This run uses the IHP SG13G2 PDK with a modified .lib file. The gates' delay, capacitance and power values were changed, so the results differ from those of the original IHP SG13G2. The other PDK files (.lef, .gds, wire RC) are unchanged.

$ cat config.mk
export PLATFORM = ihp-sg13g2
export DESIGN_NAME = jk_bank_ctrl
export DESIGN_NICKNAME = d
export VERILOG_FILES = /design/src/rtl/jk_bank_ctrl.sv
export SDC_FILE = /design/constraint.sdc
export NUM_CORES = 1
export LEC_CHECK = 0
export ABC_AREA = 1
export BUFFER_PORTS_ARGS = -buffer_cell sg13g2_buf_2
export CAP_MARGIN = 5
export CORE_MARGIN = 30
export CORE_UTILIZATION = 35
export CTS_CLUSTER_DIAMETER = 80
export DETAILED_ROUTE_END_ITERATION = 12
export LIB_FILES = /design/modified/sg13g2_stdcell_typ_1p20V_25C.lib
export MAX_ROUTING_LAYER = Metal4
export SLEW_MARGIN = 20
export SYNTH_ARGS = -nofsm -noshare
export SYNTH_HDL_FRONTEND = slang
export SYNTH_SLANG_ARGS = --single-unit
export TNS_END_PERCENT = 30
$ cat constraint.sdc
create_clock -name clk -period 2.11 [get_ports clk]
set_input_delay 0.211 -clock clk [delete_from_list [all_inputs] [get_ports clk]]
set_output_delay 0.211 -clock clk [all_outputs]
set_load 0.005 [all_outputs]
$ cat src/rtl/jk_bank_ctrl.sv
// Command-driven sequencer for a bank of JK flip-flops: converts SR/T/D style
// commands (single-cycle or repeated) into per-bit J/K drive for the internal bank.
module jk_bank_ctrl #(
  parameter int WIDTH = 4,
  parameter int CNT_W = 8
) (
  input  logic             clk,
  input  logic             rst,
  input  logic             cmd_valid,
  output logic             cmd_ready,
  input  logic [2:0]       cmd_op,
  input  logic [WIDTH-1:0] cmd_data,
  input  logic [CNT_W-1:0] cmd_len,
  output logic [WIDTH-1:0] j,
  output logic [WIDTH-1:0] k,
  output logic [WIDTH-1:0] q,
  output logic             busy,
  output logic             done,
  output logic             err
);

  typedef enum logic [1:0] {
    S_IDLE,
    S_EXEC,
    S_RUN,
    S_DONE
  } state_t;

  state_t           r_state;
  state_t           w_next;
  logic [2:0]       r_op;
  logic [WIDTH-1:0] r_data;
  logic [WIDTH-1:0] r_q;
  logic [CNT_W-1:0] r_rem;
  logic             r_err;

  logic             w_accept;
  logic             w_run_op;
  logic [WIDTH-1:0] w_t;
  logic             w_carry;
  logic [WIDTH-1:0] w_j;
  logic [WIDTH-1:0] w_k;

  assign cmd_ready = (r_state == S_IDLE) && !rst;
  assign w_accept  = cmd_valid && cmd_ready;
  assign w_run_op  = (cmd_op == 3'b101) || (cmd_op == 3'b110);

  // Counter toggle vector: bit i toggles when all lower bits are 1.
  always_comb begin
    w_t     = '0;
    w_carry = 1'b1;
    for (int unsigned i = 0; i < WIDTH; i++) begin
      w_t[i]  = w_carry;
      w_carry = w_carry & r_q[i];
    end
  end

  always_comb begin
    w_next = r_state;
    w_j    = '0;
    w_k    = '0;
    case (r_state)
      S_IDLE: begin
        if (w_accept) w_next = w_run_op ? S_RUN : S_EXEC;
      end
      S_EXEC: begin
        case (r_op)
          3'b001: w_j = r_data;
          3'b010: w_k = r_data;
          3'b011: begin
            w_j = r_data;
            w_k = r_data;
          end
          3'b100: begin
            w_j = r_data;
            w_k = ~r_data;
          end
          default: ;
        endcase
        w_next = S_DONE;
      end
      S_RUN: begin
        if (r_rem != '0) begin
          w_j = (r_op == 3'b101) ? w_t : r_data;
          w_k = w_j;
          if (r_rem == CNT_W'(1)) w_next = S_DONE;
        end else begin
          w_next = S_DONE;
        end
      end
      S_DONE:  w_next = S_IDLE;
      default: w_next = S_IDLE;
    endcase
  end

  always_ff @(posedge clk) begin
    if (rst) begin
      r_state <= S_IDLE;
      r_op    <= '0;
      r_data  <= '0;
      r_q     <= '0;
      r_rem   <= '0;
      r_err   <= 1'b0;
    end else begin
      r_state <= w_next;
      r_q     <= (w_j & ~r_q) | (~w_k & r_q);
      if (w_accept) begin
        r_op   <= cmd_op;
        r_data <= cmd_data;
        r_rem  <= cmd_len;
      end else if (r_state == S_RUN && r_rem != '0) begin
        r_rem <= r_rem - CNT_W'(1);
      end
      if (r_state == S_EXEC && r_op == 3'b111) r_err <= 1'b1;
    end
  end

  assign j    = rst ? '0 : w_j;
  assign k    = rst ? '0 : w_k;
  assign q    = r_q;
  assign busy = (r_state != S_IDLE);
  assign done = (r_state == S_DONE) && !rst;
  assign err  = r_err;

endmodule

$ cat ihp-sg13g2_excerpts/config.mk
# From ihp-sg13g2/config.mk (excerpt)
# The design's config.mk overrides what is set with ?=.
export DONT_USE_CELLS += \
sg13g2_lgcp_1 \
sg13g2_sighold \
sg13g2_slgcp_1 \
sg13g2_dfrbp_2
export MIN_ROUTING_LAYER    ?= Metal2
export MAX_ROUTING_LAYER    ?= Metal5
$ cat ihp-sg13g2_excerpts/tech.lef
# From ihp-sg13g2/lef/sg13g2_tech.lef (excerpt)
LAYER Metal1
  TYPE ROUTING ;
  DIRECTION HORIZONTAL ;
  PITCH 0.42 ;
  WIDTH 0.16 ;
END Metal1
LAYER Metal2
  TYPE ROUTING ;
  DIRECTION VERTICAL ;
  PITCH 0.48 ;
  WIDTH 0.20 ;
END Metal2
LAYER Metal3
  TYPE ROUTING ;
  DIRECTION HORIZONTAL ;
  PITCH 0.42 ;
  WIDTH 0.20 ;
END Metal3
LAYER Metal4
  TYPE ROUTING ;
  DIRECTION VERTICAL ;
  PITCH 0.48 ;
  WIDTH 0.20 ;
END Metal4
LAYER Metal5
  TYPE ROUTING ;
  DIRECTION HORIZONTAL ;
  PITCH 0.42 ;
  WIDTH 0.20 ;
END Metal5
# From ihp-sg13g2/lef/sg13g2_stdcell.lef (excerpt)
SITE CoreSite
  CLASS CORE ;
  SIZE 0.48 BY 3.78 ;
END CoreSite
$ cat ihp-sg13g2_excerpts/setRC.tcl
# From ihp-sg13g2/setRC.tcl (excerpt)
# Resistance in kohm and capacitance in pF, per um of wire. Final timing uses extracted values instead.
set_layer_rc -layer Metal2 -resistance 2.53519E-03 -capacitance 1.69121E-04
set_layer_rc -layer Metal3 -resistance 1.54329E-03 -capacitance 1.82832E-04
set_layer_rc -layer Metal4 -resistance 6.31424E-04 -capacitance 1.66454E-04
set_layer_rc -layer Metal5 -resistance 6.84051E-04 -capacitance 8.57431E-05
set_wire_rc -signal -resistance 2.07259E-03 -capacitance 1.73072E-04
set_wire_rc -clock -resistance 2.48603E-03 -capacitance 1.44812E-04
$ cat ihp-sg13g2_excerpts/modified/cells.lib
/* Modified .lib (not the original IHP SG13G2 values) */
/* Excerpt of the modified library that the flow read. Cells: for some kinds of gate, the type with
   the most total area after synthesis. Some cells of the worst setup path after layout are
   included. Some of that path's arcs have their delay table, with only the index points near the
   path's slews and loads. Further tables are examples, with their first few index points only.
   Everything else is left out. */
/* /design/modified/sg13g2_stdcell_typ_1p20V_25C.lib (modified) */
library (sg13g2_stdcell_typ_1p20V_25C) {
  delay_model : table_lookup;
  capacitive_load_unit (1,pf);
  leakage_power_unit : "1pW";
  time_unit : "1ns";
  voltage_unit : "1V";
  nom_voltage : 1.2;
  power_lut_template (POWER_7x7ds1) {
    variable_1 : input_transition_time;
    variable_2 : total_output_net_capacitance;
  }
  lu_table_template (TIMING_DELAY_7x7ds1) {
    variable_1 : input_net_transition;
    variable_2 : total_output_net_capacitance;
  }
  power_lut_template (passive_POWER_7x1ds1) {
    variable_1 : input_transition_time;
  }
  cell (sg13g2_a21oi_1) {
    area : 9.072;
    cell_leakage_power : 61.8176;
    pin (Y) {
      direction : "output";
      function : "!((A1*A2)+B1)";
      timing () {
        related_pin : "A1";
        timing_sense : negative_unate;
        timing_type : combinational;
        cell_rise (TIMING_DELAY_7x7ds1) {
          index_1 ("0.0186, 0.0966");
          index_2 ("0.001, 0.0234");
          values ( \
            "0.050663, 0.192999", \
            "0.0784596, 0.228055" \
          );
        }
      }
    }
    pin (A1) {
      direction : "input";
      capacitance : 0.00304406;
    }
    pin (A2) {
      direction : "input";
      capacitance : 0.00307998;
    }
    pin (B1) {
      direction : "input";
      capacitance : 0.00290707;
    }
  }
  cell (sg13g2_buf_16) {
    area : 45.36;
    cell_leakage_power : 761.965;
    pin (X) {
      direction : "output";
      function : "A";
    }
    pin (A) {
      direction : "input";
      capacitance : 0.0182434;
    }
  }
  cell (sg13g2_buf_2) {
    area : 9.072;
    pin (X) {
      direction : "output";
      function : "A";
      timing () {
        related_pin : "A";
        timing_sense : positive_unate;
        timing_type : combinational;
        cell_rise (TIMING_DELAY_7x7ds1) {
          index_1 ("0.0186, 0.0966");
          index_2 ("0.001, 0.0468, 0.078");
          values ( \
            "0.0555076, 0.12494, 0.168267", \
            "0.0925733, 0.163076, 0.206356" \
          );
        }
      }
    }
    pin (A) {
      direction : "input";
      capacitance : 0.00280261;
    }
  }
  cell (sg13g2_dfrbpq_1) {
    area : 48.9888;
    cell_leakage_power : 234.837;
    pin (Q) {
      direction : "output";
      function : "IQ";
      timing () {
        related_pin : "CLK";
        timing_sense : non_unate;
        timing_type : rising_edge;
        cell_rise (TIMING_DELAY_7x7ds1) {
          index_1 ("0.0186, 0.0966");
          index_2 ("0.0234, 0.039, 0.0648");
          values ( \
            "0.223772, 0.267521, 0.340109", \
            "0.262299, 0.306165, 0.378392" \
          );
        }
      }
    }
    pin (CLK) {
      direction : "input";
      capacitance : 0.00324053;
      internal_power () {
        rise_power (passive_POWER_7x1ds1) {
          index_1 ("0.0186, 0.0966, 0.174");
          values ( \
            "0.0117096, 0.0113001, 0.0113281" \
          );
        }
      }
    }
    pin (D) {
      direction : "input";
      capacitance : 0.00166096;
    }
    pin (RESET_B) {
      direction : "input";
      capacitance : 0.00595139;
    }
    ff (IQ,IQN) {
      clear : "RESET_B'";
      clocked_on : "CLK";
      next_state : "D";
    }
  }
  cell (sg13g2_inv_1) {
    area : 5.4432;
    cell_leakage_power : 39.062;
    pin (Y) {
      direction : "output";
      function : "!(A)";
      timing () {
        related_pin : "A";
        timing_sense : negative_unate;
        timing_type : combinational;
        cell_rise (TIMING_DELAY_7x7ds1) {
          index_1 ("0.0186, 0.0966");
          index_2 ("0.001, 0.0234");
          values ( \
            "0.0211816, 0.0874438", \
            "0.0410284, 0.1312" \
          );
        }
      }
      internal_power () {
        related_pin : "A";
        rise_power (POWER_7x7ds1) {
          index_1 ("0.0186, 0.0966, 0.174");
          index_2 ("0.001, 0.0234, 0.039");
          values ( \
            "0.00101731, 0.0013082, 0.0013042", \
            "0.00101701, 0.00114627, 0.00119763", \
            "0.00113994, 0.00110895, 0.00113998" \
          );
        }
      }
    }
    pin (A) {
      direction : "input";
      capacitance : 0.00272408;
    }
  }
  cell (sg13g2_nand2_1) {
    area : 7.2576;
    cell_leakage_power : 38.9979;
    pin (Y) {
      direction : "output";
      function : "!(A*B)";
      internal_power () {
        related_pin : "B";
        rise_power (POWER_7x7ds1) {
          index_1 ("0.0186, 0.0966, 0.174");
          index_2 ("0.001, 0.0234, 0.039");
          values ( \
            "0.00172634, 0.00185691, 0.00183506", \
            "0.00159133, 0.00173643, 0.00174103", \
            "0.00169429, 0.00168186, 0.0017147" \
          );
        }
      }
    }
    pin (A) {
      direction : "input";
      capacitance : 0.00242418;
    }
    pin (B) {
      direction : "input";
      capacitance : 0.00250162;
    }
  }
  cell (sg13g2_nand4_1) {
    area : 10.8864;
    pin (Y) {
      direction : "output";
      function : "!(A*B*C*D)";
      timing () {
        related_pin : "A";
        timing_sense : negative_unate;
        timing_type : combinational;
        cell_fall (TIMING_DELAY_7x7ds1) {
          index_1 ("0.0966, 0.174, 0.3294");
          index_2 ("0.001, 0.0234, 0.039");
          values ( \
            "0.056633, 0.183261, 0.266876", \
            "0.069158, 0.205867, 0.290008", \
            "0.0870842, 0.24672, 0.335048" \
          );
        }
      }
    }
    pin (A) {
      direction : "input";
      capacitance : 0.00241167;
    }
    pin (B) {
      direction : "input";
      capacitance : 0.00252869;
    }
    pin (C) {
      direction : "input";
      capacitance : 0.00254442;
    }
    pin (D) {
      direction : "input";
      capacitance : 0.00251945;
    }
  }
  cell (sg13g2_nor2_1) {
    area : 7.2576;
    cell_leakage_power : 31.5109;
    pin (Y) {
      direction : "output";
      function : "!(A+B)";
      timing () {
        related_pin : "A";
        timing_sense : negative_unate;
        timing_type : combinational;
        cell_rise (TIMING_DELAY_7x7ds1) {
          index_1 ("0.0186, 0.0966, 0.174");
          index_2 ("0.001, 0.0234");
          values ( \
            "0.0427869, 0.176375", \
            "0.0669228, 0.208121", \
            "0.0800374, 0.23582" \
          );
        }
      }
    }
    pin (A) {
      direction : "input";
      capacitance : 0.00325353;
    }
    pin (B) {
      direction : "input";
      capacitance : 0.00312339;
    }
  }
  cell (sg13g2_o21ai_1) {
    area : 9.072;
    cell_leakage_power : 81.0496;
    pin (Y) {
      direction : "output";
      function : "!((A1+A2)*B1)";
      timing () {
        related_pin : "A2";
        timing_sense : negative_unate;
        timing_type : combinational;
        cell_rise (TIMING_DELAY_7x7ds1) {
          index_1 ("0.0186, 0.0966, 0.174");
          index_2 ("0.001, 0.0234");
          values ( \
            "0.0748593, 0.276946", \
            "0.112509, 0.32255", \
            "0.138934, 0.367098" \
          );
        }
      }
    }
    pin (A1) {
      direction : "input";
      capacitance : 0.00296696;
    }
    pin (A2) {
      direction : "input";
      capacitance : 0.00293973;
    }
    pin (B1) {
      direction : "input";
      capacitance : 0.00282447;
    }
  }
  cell (sg13g2_tiehi) {
    area : 7.2576;
    cell_leakage_power : 20.9038;
    pin (L_HI) {
      direction : "output";
      function : "1";
    }
  }
  cell (sg13g2_xnor2_1) {
    area : 14.5152;
    cell_leakage_power : 81.8021;
    pin (Y) {
      direction : "output";
      function : "!(A^B)";
      timing () {
        related_pin : "A";
        timing_sense : non_unate;
        timing_type : combinational;
        cell_rise (TIMING_DELAY_7x7ds1) {
          index_1 ("0.0186, 0.0966, 0.174");
          index_2 ("0.001, 0.0234");
          values ( \
            "0.0538521, 0.184551", \
            "0.0811184, 0.216397", \
            "0.0980567, 0.243903" \
          );
        }
      }
    }
    pin (A) {
      direction : "input";
      capacitance : 0.00427256;
    }
    pin (B) {
      direction : "input";
      capacitance : 0.00386712;
    }
  }
}
Results with the modified .lib:
The excerpt's cells in the synthesized netlist
{"lib_cell": "dfrbpq_1", "count": 22, "area_um2": 1077.8}
{"lib_cell": "nand2_1", "count": 71, "area_um2": 515.3}
{"lib_cell": "inv_1", "count": 53, "area_um2": 288.5}
{"lib_cell": "o21ai_1", "count": 16, "area_um2": 145.2}
{"lib_cell": "nand4_1", "count": 11, "area_um2": 119.8}
{"lib_cell": "a21oi_1", "count": 5, "area_um2": 45.4}
{"lib_cell": "buf_16", "count": 1, "area_um2": 45.4}
{"lib_cell": "nor2_1", "count": 5, "area_um2": 36.3}
{"lib_cell": "xnor2_1", "count": 1, "area_um2": 14.5}
{"lib_cell": "buf_2", "count": 1, "area_um2": 9.1}
{"lib_cell": "tiehi", "count": 1, "area_um2": 7.3}
{"lib_cell": "other types (10)", "count": 57, "area_um2": 547.9}
{"lib_cell": "total", "count": 244, "area_um2": 2852.2}

Cell delays on the worst setup path of the routed design
Loads are pin plus wire capacitance. Wire resistance can move a delay away from a plain table lookup.
{"block": "layout_path_start", "kind": "register to output", "launch_clock_arrival_ns": 0.1940}
{"lib_cell": "dfrbpq_1", "pins": "CLK -> Q", "edges": "rise -> rise", "wire_delay_in_ns": 0.0000, "in_slew_ns": 0.0460, "load_pF": 0.0352, "arc_delay_ns": 0.2700}
{"lib_cell": "inv_1", "pins": "A -> Y", "edges": "rise -> fall", "wire_delay_in_ns": 0.0006, "in_slew_ns": 0.1496, "load_pF": 0.0079, "arc_delay_ns": 0.0782}
{"lib_cell": "o21ai_1", "pins": "A2 -> Y", "edges": "fall -> rise", "wire_delay_in_ns": 0.0000, "in_slew_ns": 0.0543, "load_pF": 0.0174, "arc_delay_ns": 0.2424}
{"lib_cell": "nand4_1", "pins": "A -> Y", "edges": "rise -> fall", "wire_delay_in_ns": 0.0002, "in_slew_ns": 0.2565, "load_pF": 0.0086, "arc_delay_ns": 0.1290}
{"lib_cell": "nand2_1", "pins": "B -> Y", "edges": "fall -> rise", "wire_delay_in_ns": 0.0001, "in_slew_ns": 0.1068, "load_pF": 0.0036, "arc_delay_ns": 0.0432}
{"lib_cell": "nand2_1", "pins": "A -> Y", "edges": "rise -> fall", "wire_delay_in_ns": 0.0000, "in_slew_ns": 0.0304, "load_pF": 0.0043, "arc_delay_ns": 0.0326}
{"lib_cell": "inv_1", "pins": "A -> Y", "edges": "fall -> rise", "wire_delay_in_ns": 0.0000, "in_slew_ns": 0.0308, "load_pF": 0.0046, "arc_delay_ns": 0.0355}
{"lib_cell": "buf_2", "pins": "A -> X", "edges": "rise -> rise", "wire_delay_in_ns": 0.0000, "in_slew_ns": 0.0290, "load_pF": 0.0085, "arc_delay_ns": 0.0718}
{"block": "layout_path_end", "arrival_ns": 1.0979, "required_ns": 1.8990, "setup_slack_ns": 0.8011}

Results with the modified .lib:
==> impl_metrics.json <==
{
  "end_kind": "output pin",
  "num_tap_cells": 0,
  "grt_pass1_vias": 1524,
  "relSlewSlack_pct": 89.8,
  "critPathBufInv": 3,
  "ir_drop_uv": 7770,
  "synthFlopType": "dfrbpq_1",
  "period_share_pct": 62.0,
  "timing.final.ws_setup_ps": 801,
  "hold_path_class": "in2reg",
  "via_per_inst": 4.91,
  "clkLatencyLatePin_ps": 200,
  "worstSetupPathType": "reg2out",
  "critical-path-top-delay-family": "flip-flops",
  "via_count": 1516,
  "drt_iter0_markers": 33,
  "stdcell_count": 309,
  "arrival_ps": 1100,
  "h-tree-depth": 2,
  "start_util_pct": 36.5,
  "clock_path_buffers": 2,
  "drv_cap": 0,
  "layout_commonest_cell": "nand2_1",
  "layout_common_cells": "nand2_1, inv_1, buf_2, nand3_1",
  "fin_area_mm2": 0.00336,
  "worstPathRequired_ps": 1900,
  "fin_nets": 327,
  "drtPass1Iterations": 4,
  "multiInputGateArea_mm2": 0.00134,
  "wl_per_cell_um": 18.5,
  "place_inst": 302,
  "cts_root_buf": "buf_4",
  "cts_setup_buffers": 0,
  "rows": 23,
  "die_area_mm2": 0.0226,
  "dpl_cell_area_mm2": 0.00327,
  "cp_slowest_cell": "dfrbpq_1",
  "leakage_nw": 107,
  "p_per_area_mw_per_mm2": 459,
  "port_buffers": 33,
  "clock.fmax_mhz": 764,
  "pre_cts_slack_ps": 940,
  "drv_fanout": 0,
  "path_cells": "inv_1 -> o21ai_1 -> nand4_1 -> nand2_1 -> nand2_1 -> inv_1 -> buf_2",
  "die_y_um": 150,
  "syn2layout_area_growth_pct": 17.8,
  "clkSinkCount": 22,
  "ant_nets": 0,
  "critPathMaxStageDelay_ps": 270,
  "cts_hold_buf": 0,
  "path_clk_slew_ps": 50,
  "drive_gt1_share_pct": 16.5,
  "register_area_mm2": 0.00108,
  "core_area_mm2": 0.00780,
  "ios": 34,
  "grt_pass1_wl_mm": 8.86,
  "grtUsageTotal_pct": 4.83,
  "seq_area_frac_synth_pct": 37.8,
  "whs_ps": 156,
  "wl_mm": 5.71,
  "fillers": 553,
  "final-max-slew-violation-count": 0,
  "cts_made_buffers": 5,
  "final_core_util_pct": 43.1,
  "antenna_found_initial": 0,
  "setup_viol": 0,
  "die_w_um": 150,
  "crit_fanout": 8,
  "finalClockSkew_ps": 5.36,
  "drc": 0,
  "tightest_slew_ps": 256,
  "netlist_area_mm2": 0.00285,
  "min_period_ps": 1310,
  "cts_resized": 0,
  "place.gp.congestion": 0.606,
  "dp_hpwl_mm": 4.79,
  "insertedDiodeCount": 0,
  "cts_tree": "built",
  "hold_viol_final": 0,
  "grt_max_degree": 9,
  "fin_total_pwr_mw": 1.54,
  "grt.overflow.total": 0,
  "avgSynthCellArea_um2": 11.7,
  "synth_cell_types": 21,
  "ys_warn_count": 1,
  "rsz0062_at_grt": "no",
  "start_kind": "flip-flop",
  "tns_ps": 0,
  "outcome": "completed",
  "ys_seq_elements": 22,
  "synthCells": 244
}
-- final timing paths --
check	endpoint	start	slack (ps)	cells past startpoint
worst max-delay path	j[1]	r_op[2]	800	7
worst min-delay path	err	rst	160	2
worst max register to register	r_op[0]	r_state[1]	1060	8
worst min register to register	q[3]	q[3]	310	3
-- layer usage --
metal   wire length, um  vias up  track usage, %
Metal3             2380        6            5.33
Metal4               23        0               0
Metal5                0        -               -
Metal1                -      880               -
Metal2             3300      630            9.02
-- logic make-up after synthesis --
family	share of synthesized area, %
other	0.254
AND/OR/NAND/NOR	39.1
AO/OA/AOI/OAI	6.68
flip-flops	37.8
buffers and inverters	15.1
XOR/XNOR	1.02
-- report_power, final --
part | switching [mW] | internal (mW)
Combinational | 0.362 | 0.191
Clock | 0.105 | 0.0591
Sequential | 0.0566 | 0.769
Total | 0.523 | 1.02
-- area by class of cell --
class / count / share of cell area (%)
sequential: 22 / 32.1
tie: 22 / 4.75
multi-input combinational: 157 / 39.7
timing repair buffer: 43 / 11.1
clock buffer: 7 / 2.70
inverter: 58 / 9.67
-- synth_stat cells, types with 4 or more instances --
master,n,area [um^2]
inv_1,53,288
o21ai_1,16,145
nand4_1,11,120
nor2_1,5,36.3
dfrbpq_1,22,1080
a21oi_1,5,45.4
nand2_2,4,43.5
nand3_1,34,308
inv_2,5,36.3
nand2b_1,5,45.4
nand2_1,71,515
-- state kept, by name, summed over array words and instances, names as in the netlist --
| signal | count |
|---|---|
| err | 1 |
| r_rem | 8 |
| r_op | 3 |
| q | 4 |
| r_state | 2 |
| r_data | 4 |
No activity file was read; power rests on OpenSTA's default activity.
